`config.mk`:
```
export PLATFORM = ihp-sg13g2
export DESIGN_NAME = detector_sentido
export DESIGN_NICKNAME = d
export VERILOG_FILES = /design/src/rtl/detector_sentido.sv
export SDC_FILE = /design/constraint.sdc
export NUM_CORES = 1
export LEC_CHECK = 0
export BUFFER_PORTS_ARGS = -buffer_cell sg13g2_buf_2
export CORE_MARGIN = 22
export CORE_UTILIZATION = 40
export CTS_BUF_LIST = sg13g2_buf_2
export DETAILED_ROUTE_END_ITERATION = 10
export GPL_TIMING_DRIVEN = 1
export PLACE_DENSITY_LB_ADDON = 0.12
export SLEW_MARGIN = 0
export SYNTH_ARGS = -nofsm -noshare
export SYNTH_HDL_FRONTEND = slang
export SYNTH_SLANG_ARGS = --single-unit
```
`constraint.sdc`:
```
create_clock -name clk -period 1.2 [get_ports clk]
set_input_delay 0.24 -clock clk [delete_from_list [all_inputs] [get_ports clk]]
set_output_delay 0.24 -clock clk [all_outputs]
set_load 0.05 [all_outputs]
```
`src/rtl/detector_sentido.sv`:
```
// Parking lane direction decoder: debounced beam pair into a crossing FSM
// emitting one-cycle entrada/salida/error pulses and an ocupado flag.
module detector_sentido #(
  parameter int DEBOUNCE = 4,
  parameter int TIMEOUT  = 1000,
  parameter int CNT_W    = 16
) (
  input  logic clk,
  input  logic reset,
  input  logic sensor_ext,
  input  logic sensor_int,
  output logic entrada,
  output logic salida,
  output logic error,
  output logic ocupado
);

  typedef enum logic [2:0] {
    IDLE,
    E1,
    E2,
    E3,
    S1,
    S2,
    S3,
    WAIT_CLR
  } state_t;

  typedef enum logic [1:0] {
    EV_NONE,
    EV_IN,
    EV_OUT,
    EV_ERR
  } ev_t;

  logic [1:0] raw;
  logic [1:0] filt;
  logic       ext_f;
  logic       int_f;

  assign raw   = {sensor_ext, sensor_int};
  assign ext_f = filt[1];
  assign int_f = filt[0];

  genvar g;
  for (g = 0; g < 2; g++) begin : g_deb
    logic             s1;
    logic             s2;
    logic             f;
    logic [CNT_W-1:0] cnt;

    // Two-flop sync, then accept a new level only after DEBOUNCE stable cycles
    always_ff @(posedge clk or negedge reset) begin
      if (!reset) begin
        s1  <= 1'b0;
        s2  <= 1'b0;
        f   <= 1'b0;
        cnt <= '0;
      end else begin
        s1 <= raw[g];
        s2 <= s1;
        if (s2 == f) begin
          cnt <= '0;
        end else if (cnt == CNT_W'(DEBOUNCE - 1)) begin
          f   <= s2;
          cnt <= '0;
        end else begin
          cnt <= cnt + 1'b1;
        end
      end
    end

    assign filt[g] = f;
  end

  state_t           state;
  state_t           nxt;
  ev_t              ev;
  logic [CNT_W-1:0] tcnt;
  logic             chain;

  assign chain = (state != IDLE) && (state != WAIT_CLR);

  // Next state and event from the filtered beam pair, timeout last
  always_comb begin
    nxt = state;
    ev  = EV_NONE;
    unique case (state)
      IDLE: begin
        case ({ext_f, int_f})
          2'b10:   nxt = E1;
          2'b01:   nxt = S1;
          2'b11: begin
            nxt = WAIT_CLR;
            ev  = EV_ERR;
          end
          default: nxt = IDLE;
        endcase
      end
      E1: begin
        case ({ext_f, int_f})
          2'b11:   nxt = E2;
          2'b00:   nxt = IDLE;
          2'b01: begin
            nxt = WAIT_CLR;
            ev  = EV_ERR;
          end
          default: nxt = E1;
        endcase
      end
      E2: begin
        case ({ext_f, int_f})
          2'b01:   nxt = E3;
          2'b10:   nxt = E1;
          2'b00: begin
            nxt = WAIT_CLR;
            ev  = EV_ERR;
          end
          default: nxt = E2;
        endcase
      end
      E3: begin
        case ({ext_f, int_f})
          2'b00: begin
            nxt = IDLE;
            ev  = EV_IN;
          end
          2'b11:   nxt = E2;
          2'b10: begin
            nxt = WAIT_CLR;
            ev  = EV_ERR;
          end
          default: nxt = E3;
        endcase
      end
      S1: begin
        case ({ext_f, int_f})
          2'b11:   nxt = S2;
          2'b00:   nxt = IDLE;
          2'b10: begin
            nxt = WAIT_CLR;
            ev  = EV_ERR;
          end
          default: nxt = S1;
        endcase
      end
      S2: begin
        case ({ext_f, int_f})
          2'b10:   nxt = S3;
          2'b01:   nxt = S1;
          2'b00: begin
            nxt = WAIT_CLR;
            ev  = EV_ERR;
          end
          default: nxt = S2;
        endcase
      end
      S3: begin
        case ({ext_f, int_f})
          2'b00: begin
            nxt = IDLE;
            ev  = EV_OUT;
          end
          2'b11:   nxt = S2;
          2'b01: begin
            nxt = WAIT_CLR;
            ev  = EV_ERR;
          end
          default: nxt = S3;
        endcase
      end
      default: begin
        if ({ext_f, int_f} == 2'b00) nxt = IDLE;
      end
    endcase
    if (chain && nxt == state &&
        tcnt == CNT_W'(TIMEOUT - 1)) begin
      nxt = WAIT_CLR;
      ev  = EV_ERR;
    end
  end

  // State, dwell counter and registered pulse outputs
  always_ff @(posedge clk or negedge reset) begin
    if (!reset) begin
      state   <= IDLE;
      tcnt    <= '0;
      entrada <= 1'b0;
      salida  <= 1'b0;
      error   <= 1'b0;
      ocupado <= 1'b0;
    end else begin
      state   <= nxt;
      entrada <= (ev == EV_IN);
      salida  <= (ev == EV_OUT);
      error   <= (ev == EV_ERR);
      ocupado <= (nxt != IDLE);
      if (nxt != state || !chain) tcnt <= '0;
      else                        tcnt <= tcnt + 1'b1;
    end
  end

endmodule

```
==> qor.txt, run 1 <==
Critical-path cell list: or4_1, or4_1, buf_8, nor4_2, o21ai_1, nand4_1
Clock Path Buffers: 2
Max stage delay on crit path: 260 ps
Total global-route track usage: 4.918%
# Taps: 0
Initial Util: 40.46%
Syn nets: 323
Drt drc: 0
Drt wl/cell: 21.21 um
Core Area: 13780 um2
Max Slew Vio Count: 0
Worst EP arrival: 1380 ps
Synth top cells by count: dfrbpq_1, nor2_1, xor2_1
Finish-stage setup viols: 0
Die Y: 162.1 um
Fin util: 46.52%
Via count: 2465
Synth area leader: dfrbpq_1
Top cells by area, synth: dfrbpq_1, xor2_1, nor2_1
Primary FF master, synth: dfrbpq_1
Worst-Margin Slew: 373.2 ps
Sequential-to-total area share from yosys stat: 53.60%
Mean Syn Cell Area: 17.48 um2
Routability cong.: 0.4618
Num CTS Buffers: 17
Pins over their fanout limit: 1
Clk Latency, worst-skew pair: 320 ps
Worst-path maximum fanout: 7
Hold Crit Class: reg2reg
Diodes inserted: 0
Worst Clk Skew: 17.83 ps
Netlist cell types: 28
Post-DRT Antenna Nets: 0
Die width: 162.1 um
Leak: 488.1 nW
Die area: 26270 um2
Rel. slew slack: 85.12%
Peak VDD IR: 17.88 mV
Max-cap viol count: 0
Initial drt markers: 148
Cell family with most CP delay: simple AND/OR/NAND/NOR gates
Syn Inst Count: 319
Max H-tree Level: 4
Syn. warnings: 1
Placed Area: 6027 um2
Synthesis-to-finish area growth: 14.97%
Hold Vio Cnt, Final: 0
Pwr/cell area: 825.1 nW/um2
Ports: 8
WS Path Type: reg2reg
Status: finished with violations
Port buffer count: 7
DR vias/cell: 5.983
Rows: 31
Final global-route overflow total: 0
Post-DP HPWL: 6271 um
Vias in the first global route: 2545
Clk slew on worst S/H paths: 60 ps
Final min period: 1190 ps
Final wirelength: 8738 um
#FFs+latches synth: 61
Req. time, crit path: 1390 ps
Largest net degree at the start of global routing: 17
DRT Pass-1 Iters: 4
Clock Sinks: 61
Crit path top cell by count: or4_1
F_max: 840.4 MHz
Failing checks: fanout limit
CP Capture Type: register
Fraction of layout instances using a drive strength above 1: 14.32%
Crit path max-delay cell type: or4_1
Final Cell Area: 6410 um2
Count leader, synth: dfrbpq_1
Period utilisation layout: 99.16%
Post-synthesis cell area: 5576 um2
CTS tree: built
Initial antenna violation count: 0
Final nets: 415
Critical Path Start Type: register
Post-synth top area share: 53.60%
RSZ-0062 raised after global routing: yes
Root buf cell: buf_2
Crit path buffers/inverters: 1
First-pass GRT wire length: 14710 um
[worst paths after layout]
check | from | end | slack, ps | cells after the start
worst max-delay path | tcnt[15] | state[1] | 10 | 6
worst min-delay path | g_deb[1].s1 | g_deb[1].s2 | 200 | 0
worst max register to register | tcnt[15] | state[1] | 10 | 6
worst min register to register | g_deb[1].s1 | g_deb[1].s2 | 200 | 0
max in group asynchronous | reset | g_deb[0].cnt[6] | 690 | 3
min in group asynchronous | reset | g_deb[0].cnt[8] | 240 | 2
[stage by stage]
step | hold slack [ps] | power (W) | cells | worst slack [ps] | setup TNS, ps
finish | 200.0 | 0.005289 | 412 | 10.12 | 0
global route | 201.4 | 0.005603 | 412 | -62.53 | -210.3
CTS | 204.1 | 0.005304 | 399 | 6.691 | 0
detailed placement | 188.1 | 0.004557 | 377 | 19.74 | 0
global placement | 188.8 | 0.004541 | 377 | 55.17 | 0
floorplan | 183.6 | 0.004096 | 319 | 86.99 | 0
[cells by family after synthesis]
| kind of cell | Yosys count | synth area share [%] |
|---|---|---|
| and+or+nand+nor | 161 | 26.20 |
| DFF | 61 | 53.60 |
| xor gates and xnor gates | 49 | 12.76 |
| AOI/OAI and AO/OA | 24 | 4.098 |
| buffers and inverters | 23 | 3.026 |
| muxes | 1 | 0.3254 |
[power breakdown]
group | internal [W] | total, W | switching (W)
combinational | 0.000533 | 0.00137 | 0.000837
clock | 0.000282 | 0.000748 | 0.000465
sequential | 0.00306 | 0.00317 | 0.000111
[layer usage]
layer	vias to the layer above	track usage [%]	wire length [um]
Metal1	1324	-	-
Metal4	0	0	169
Metal3	30	7.794	3885
Metal5	-	0	0
Metal2	1111	12.43	4683
[layout make-up]
type | count | area [um2]
Fill cell | 808 | 7370
Sequential cell | 61 | 3005
Multi-Input combinational cell | 235 | 2466
Timing Repair Buffer | 87 | 720.3
Clock buffer | 17 | 154.2
Inverter | 9 | 48.99
Clock inverter | 3 | 16.33
[sequential cells by signal (all words and copies together) (netlist names)]
signal / cells
entrada: 1
salida: 1
g_deb.cnt: 32
state: 3
g_deb.s2: 2
error: 1
g_deb.f: 1
ext_f: 1
g_deb.s1: 2
ocupado: 1
tcnt: 16
[cell usage in the layout, fill, tap and decap left out]
| master | netlist | final |
|---|---|---|
| nor3_2 | 0 | 1 |
| o21ai_1 | 11 | 11 |
| xnor2_1 | 16 | 16 |
| nand2_1 | 26 | 26 |
| and3_1 | 2 | 2 |
| and4_2 | 0 | 1 |
| nand3_1 | 19 | 19 |
| buf_2 | 6 | 38 |
| mux2_1 | 1 | 1 |
| nand2b_1 | 2 | 2 |
| and2_1 | 4 | 4 |
| nor4_2 | 3 | 6 |
| dfrbpq_2 | 0 | 9 |
| nor2b_1 | 3 | 3 |
| a21oi_2 | 0 | 1 |
| xor2_1 | 33 | 33 |
| inv_1 | 9 | 12 |
| nor2_1 | 55 | 55 |
| buf_1 | 7 | 62 |
| buf_8 | 0 | 2 |
| a22oi_1 | 4 | 4 |
| nand3b_1 | 2 | 2 |
| nor3_1 | 8 | 7 |
| a21o_1 | 1 | 1 |
| nand4_1 | 15 | 15 |
| or2_1 | 1 | 1 |
| dfrbpq_1 | 61 | 52 |
| dlygate4sd3_1 | 0 | 2 |
| nor4_1 | 12 | 9 |
| and4_1 | 5 | 4 |
| or4_1 | 3 | 3 |
| a21oi_1 | 8 | 7 |
| nor2_2 | 1 | 1 |
[timing repair]
action                                 4_1_cts  5_1_grt
gates cloned                                 0        0
setup buffers                                0       13
pin swaps                                    0       16
resized for setup                            1       17
hold buffers                                 2        0
endpoints found under the hold margin        2        0
setup endpoints to repair                    1       25
Power figures use the tool's default switching activity.
==> run 2: changes to the inputs <==
--- a/config.mk
+++ b/config.mk
@@ -8,10 +8,11 @@
 export BUFFER_PORTS_ARGS = -buffer_cell sg13g2_buf_2
 export CORE_MARGIN = 22
 export CORE_UTILIZATION = 40
-export CTS_BUF_LIST = sg13g2_buf_2
+export CTS_BUF_LIST = sg13g2_buf_2 sg13g2_buf_4 sg13g2_buf_8
 export DETAILED_ROUTE_END_ITERATION = 10
 export GPL_TIMING_DRIVEN = 1
 export PLACE_DENSITY_LB_ADDON = 0.12
+export SKIP_LAST_GASP = 1
 export SLEW_MARGIN = 0
 export SYNTH_ARGS = -nofsm -noshare
 export SYNTH_HDL_FRONTEND = slang
==> qor.txt, run 2 (same netlist as run 1, synthesis figures left out) <==
Failing checks: fanout limit
Die width: 162.1 um
WS Path Type: reg2reg
Worst Clk Skew: 4.842 ps
Clock Path Buffers: 2
Max reg flops: 32
Root buf cell: buf_4
Post-DP HPWL: 6271 um
Wl on Metal2: 4710 um
Commonest non-fill, non-tap cell in the layout: buf_1
First-pass GRT wire length: 14670 um
Drt wl/cell: 21.13 um
Ports: 8
Post-DRT Antenna Nets: 0
DRT Pass-1 Iters: 4
Routed wl Metal4: 168 um
Num CTS Buffers: 17
Reg2Reg Depth: 6
Final wirelength: 8725 um
Clk Latency, worst-skew pair: 330 ps
Die area: 26270 um2
Max H-tree Level: 4
Max-cap viol count: 0
Initial Util: 40.46%
Top Registers: g_deb.cnt: 32 flops, tcnt: 16 flops, state: 3 flops
Initial antenna violation count: 0
Final nets: 416
Total global-route track usage: 4.895%
Largest Register: g_deb.cnt
Final min period: 1192 ps
Req. time, crit path: 1400 ps
Hold path cells: 0
Rows: 31
Largest net degree at the start of global routing: 17
Hold Vio Cnt, Final: 0
Pwr/cell area: 925.9 nW/um2
Fraction of layout instances using a drive strength above 1: 13.32%
Diodes inserted: 0
Core Area: 13780 um2
R2R Path End: error
Final WS setup: 8.074 ps
Vias in the first global route: 2545
Reg2reg start: tcnt[10]
Status: finished with violations
Initial drt markers: 132
Peak VDD IR: 15.71 mV
Final global-route overflow total: 0
CTS tree: built
Synthesis-to-finish area growth: 19.33%
CP Capture Type: register
DR vias/cell: 6.019
Min-delay src: g_deb[1].s1
Min-Delay Endpoint: g_deb[1].s2
Die Y: 162.1 um
Period utilisation layout: 99.33%
Finish-stage setup viols: 0
Hold Crit Class: reg2reg
Pins over their fanout limit: 1
Fillers: 799
Clk slew on worst S/H paths: 30 ps
Most frequent cells in the layout: buf_1, dfrbpq_1, nor2_1, xor2_1, nand2_1
RSZ-0062 raised after global routing: yes
Critical Path Start Type: register
F_max: 839.0 MHz
Worst-path maximum fanout: 7
# Taps: 0
Rel. slew slack: 84.91%
Clock Sinks: 61
Worst-Margin Slew: 378.4 ps
Pre-CTS WS: 19.74 ps
Port buffer count: 7
Metal3 WL: 3846 um
Via count: 2486
Fin util: 48.28%
Max Slew Vio Count: 0
Reg-to-reg slack, setup: 8 ps
Drt drc: 0
Worst EP arrival: 1390 ps
Leak: 479.4 nW
Routability cong.: 0.4618
## run 2: cell count changes in the layout (fill, tap and decap cells not counted), sizes merged
cell  previous run  this run
buf            102       103
## run 2: area by class of cell
class | instances | area (um2) | share of cell area, %
clock inverters | 3 | 16.33 | 0.2454
repair buffers | 88 | 733.0 | 11.02
inverters | 9 | 48.99 | 0.7363
clock buffers | 17 | 391.9 | 5.890
flip-flops and latches | 61 | 2997 | 45.05
multi-input cells | 235 | 2466 | 37.06
## run 2: layer usage
layer   up-vias  global-route usage, %  share of wire, %
Metal5        -                      0                 0
Metal4        0                      0               1.9
Metal3       39                  7.954                44
Metal2     1113                  12.11                54
Metal1     1334                      -                 -
## run 2: critical path, cell delays in order (launching register included)
cell and delay (ps):
dfrbpq_2 180, or4_1 220, or4_1 250, buf_8 110, nor4_2 160, nor4_2 60
a22oi_1 90
## run 2: how the worst max path moves through the flow
stage                         from  endpoint  slack [ps]  depth (start not counted)
after floorplan            tcnt[5]     error          90                          6
after global placement    tcnt[15]     error          60                          6
after detailed placement   tcnt[6]     error          20                          6
after CTS                  tcnt[6]     error           4                          6
after global routing      tcnt[15]     error         -40                          6
final                     tcnt[10]     error           8                          6
## run 2: timing repair
action,in CTS,in global routing
hold buffers,2,0
endpoints found under the setup margin,0,25
setup buffers,0,14
gates resized for setup,0,15
endpoints found under the hold margin,2,0
## run 2: report_power, final
group | total [W] | internal [W] | switching (W)
Clock | 0.00159 | 0.00101 | 0.000582
Combinational | 0.00139 | 0.000541 | 0.000845
Sequential | 0.00318 | 0.00307 | 0.000110
## run 2: stage by stage
step	hold slack [ps]	cells	setup TNS, ps	power, W	cell area, um2
6_report	196.6	413	0	0.006160	6653
5_1_grt	200.7	413	-165.9	0.006484	6653
4_1_cts	200.0	399	0	0.006173	6468
3_5_place_dp	188.1	377	0	0.004557	6027
3_3_place_gp	188.8	377	0	0.004541	6027
2_1_floorplan	183.6	319	0	0.004096	5576
==> run 3: changes to the inputs <==
--- a/config.mk
+++ b/config.mk
@@ -11,6 +11,7 @@
 export CTS_BUF_LIST = sg13g2_buf_2 sg13g2_buf_4 sg13g2_buf_8
 export DETAILED_ROUTE_END_ITERATION = 10
 export GPL_TIMING_DRIVEN = 1
+export HOLD_SLACK_MARGIN = 0.05
 export PLACE_DENSITY_LB_ADDON = 0.12
 export SKIP_LAST_GASP = 1
 export SLEW_MARGIN = 0
==> constraint.sdc (replaced) <==
create_clock -name clk -period 1.45 [get_ports clk]
set_input_delay 0.29 -clock clk [delete_from_list [all_inputs] [get_ports clk]]
set_output_delay 0.29 -clock clk [all_outputs]
set_load 0.05 [all_outputs]
==> qor.txt, run 3 (same netlist as run 1, synthesis figures left out) <==
Status: finished with violations
Failing checks: fanout limit
Leak: 501.6 nW
Final global-route overflow total: 0
Worst Clk Skew: 3.606 ps
Max stage delay on crit path: 360 ps
Max H-tree Level: 4
Via count: 2280
Clock Path Buffers: 2
Sequential standard cell area: 2988 um2
Routed wl Metal4: 56 um
Initial antenna violation count: 0
Worst EP arrival: 1490 ps
DRT Pass-1 Iters: 4
Diodes inserted: 0
Req. time, crit path: 1660 ps
Wl on Metal2: 4250 um
Final wirelength: 8150 um
Hold slack final: 193.9 ps
Area occupied by multi-input gates: 2419 um2
First-pass GRT wire length: 13860 um
Top Registers: g_deb.cnt: 32 flops, tcnt: 16 flops, state: 3 flops
Fraction of layout instances using a drive strength above 1: 7.989%
Rows: 31
Clock Sinks: 61
F_max: 778.6 MHz
DR top layer: Metal4
Initial drt markers: 92
Placed Area: 5746 um2
Pre-CTS WS: 170.3 ps
Die Y: 162.1 um
Most frequent cells in the layout: dfrbpq_1, nor2_1, xor2_1, buf_1, nand2_1
Routability cong.: 0.4592
Final min period: 1284 ps
Die area: 26270 um2
Cell family with most CP delay: simple AND/OR/NAND/NOR gates
Metal3 WL: 3842 um
Total global-route track usage: 4.622%
Synthesis-to-finish area growth: 10.97%
Max-cap viol count: 0
Root buf cell: buf_4
Critical-path cell list: nand4_1, nor4_1, nand3_1, xor2_1, nor2_1
Max Slew Vio Count: 0
Final nets: 366
Largest Register: g_deb.cnt
Setup TNS Final: 0 ps
CP Depth: 5
Largest net degree at the start of global routing: 17
Post-DRT Antenna Nets: 0
Initial Util: 40.46%
Final Cell Area: 6187 um2
Pins over their fanout limit: 1
Max reg flops: 32
Final WS setup: 165.7 ps
Clk slew on worst S/H paths: 30 ps
Commonest non-fill, non-tap cell in the layout: dfrbpq_1
Reg2Reg Depth: 5
Drt drc: 0
Period utilisation layout: 88.57%
DR vias/cell: 6.281
Rel. slew slack: 86.50%
Worst-path maximum fanout: 7
Drt wl/cell: 22.45 um
Finish-stage setup viols: 0
Reg-to-reg slack, setup: 170 ps
WS Path Type: reg2reg
# Taps: 0
Post-CTS Setup Inserts: 0
Crit path buffers/inverters: 0
Core Area: 13780 um2
Crit path max-delay cell type: nor4_1
Peak VDD IR: 11.05 mV
Num CTS Buffers: 17
Vias in the first global route: 2421
Ports: 8
Hold Crit Class: reg2reg
Fillers: 832
RSZ-0062 raised after global routing: no
Fin util: 44.90%
Clk Latency, worst-skew pair: 330 ps
Die width: 162.1 um
Pwr/cell area: 799.2 nW/um2
CP Capture Type: register
Hold path cells: 0
Hold Vio Cnt, Final: 0
Worst-Margin Slew: 338.4 ps
Critical Path Start Type: register
Port buffer count: 7
Post-DP HPWL: 5894 um
CTS tree: built
-- run 3: worst paths after layout --
kind / startpoint / endpoint
max: tcnt[5] / tcnt[12]
min: g_deb[1].s1 / g_deb[1].s2
max reg2reg: tcnt[5] / tcnt[12]
min reg2reg: g_deb[1].s1 / g_deb[1].s2
max in group asynchronous: reset / ocupado
min in group asynchronous: reset / g_deb[1].cnt[11]
-- run 3: metrics by stage --
stage	power (W)	cells
floorplan	0.003390	319
global placement	0.003662	341
detailed placement	0.003664	341
CTS	0.004987	363
global route	0.005187	363
finish	0.004945	363
-- run 3: timing repair --
item,4_1_cts,5_1_grt
gates resized for setup,0,0
hold endpoints to repair,2,0
hold buffers,2,0
-- run 3: routing by layer --
| layer | GRT usage (%) | vias up |
|---|---|---|
| Metal1 | - | 1231 |
| Metal2 | 11.22 | 1030 |
| Metal3 | 7.674 | 19 |
| Metal4 | 0 | 0 |
| Metal5 | 0 | - |
-- run 3: worst register-to-register path: stages (launching register included) --
cell	delay [ps]
dfrbpq_1	240
nand4_1	230
nor4_1	360
nand3_1	160
xor2_1	120
nor2_1	50
-- run 3: layout make-up --
type                            count  area share, %
Clock buffer                       17          6.334
Clock inverter                      3         0.2639
Inverter                            9         0.7918
Multi-Input combinational cell    235          39.09
Sequential cell                    61          48.30
Timing Repair Buffer               38          5.220
-- run 3: power breakdown --
| group | internal [W] | switching (W) |
|---|---|---|
| clock network | 0.000835 | 0.000467 |
| registers | 0.00254 | 0.000141 |
| logic | 0.000350 | 0.000607 |
| total | 0.00373 | 0.00122 |
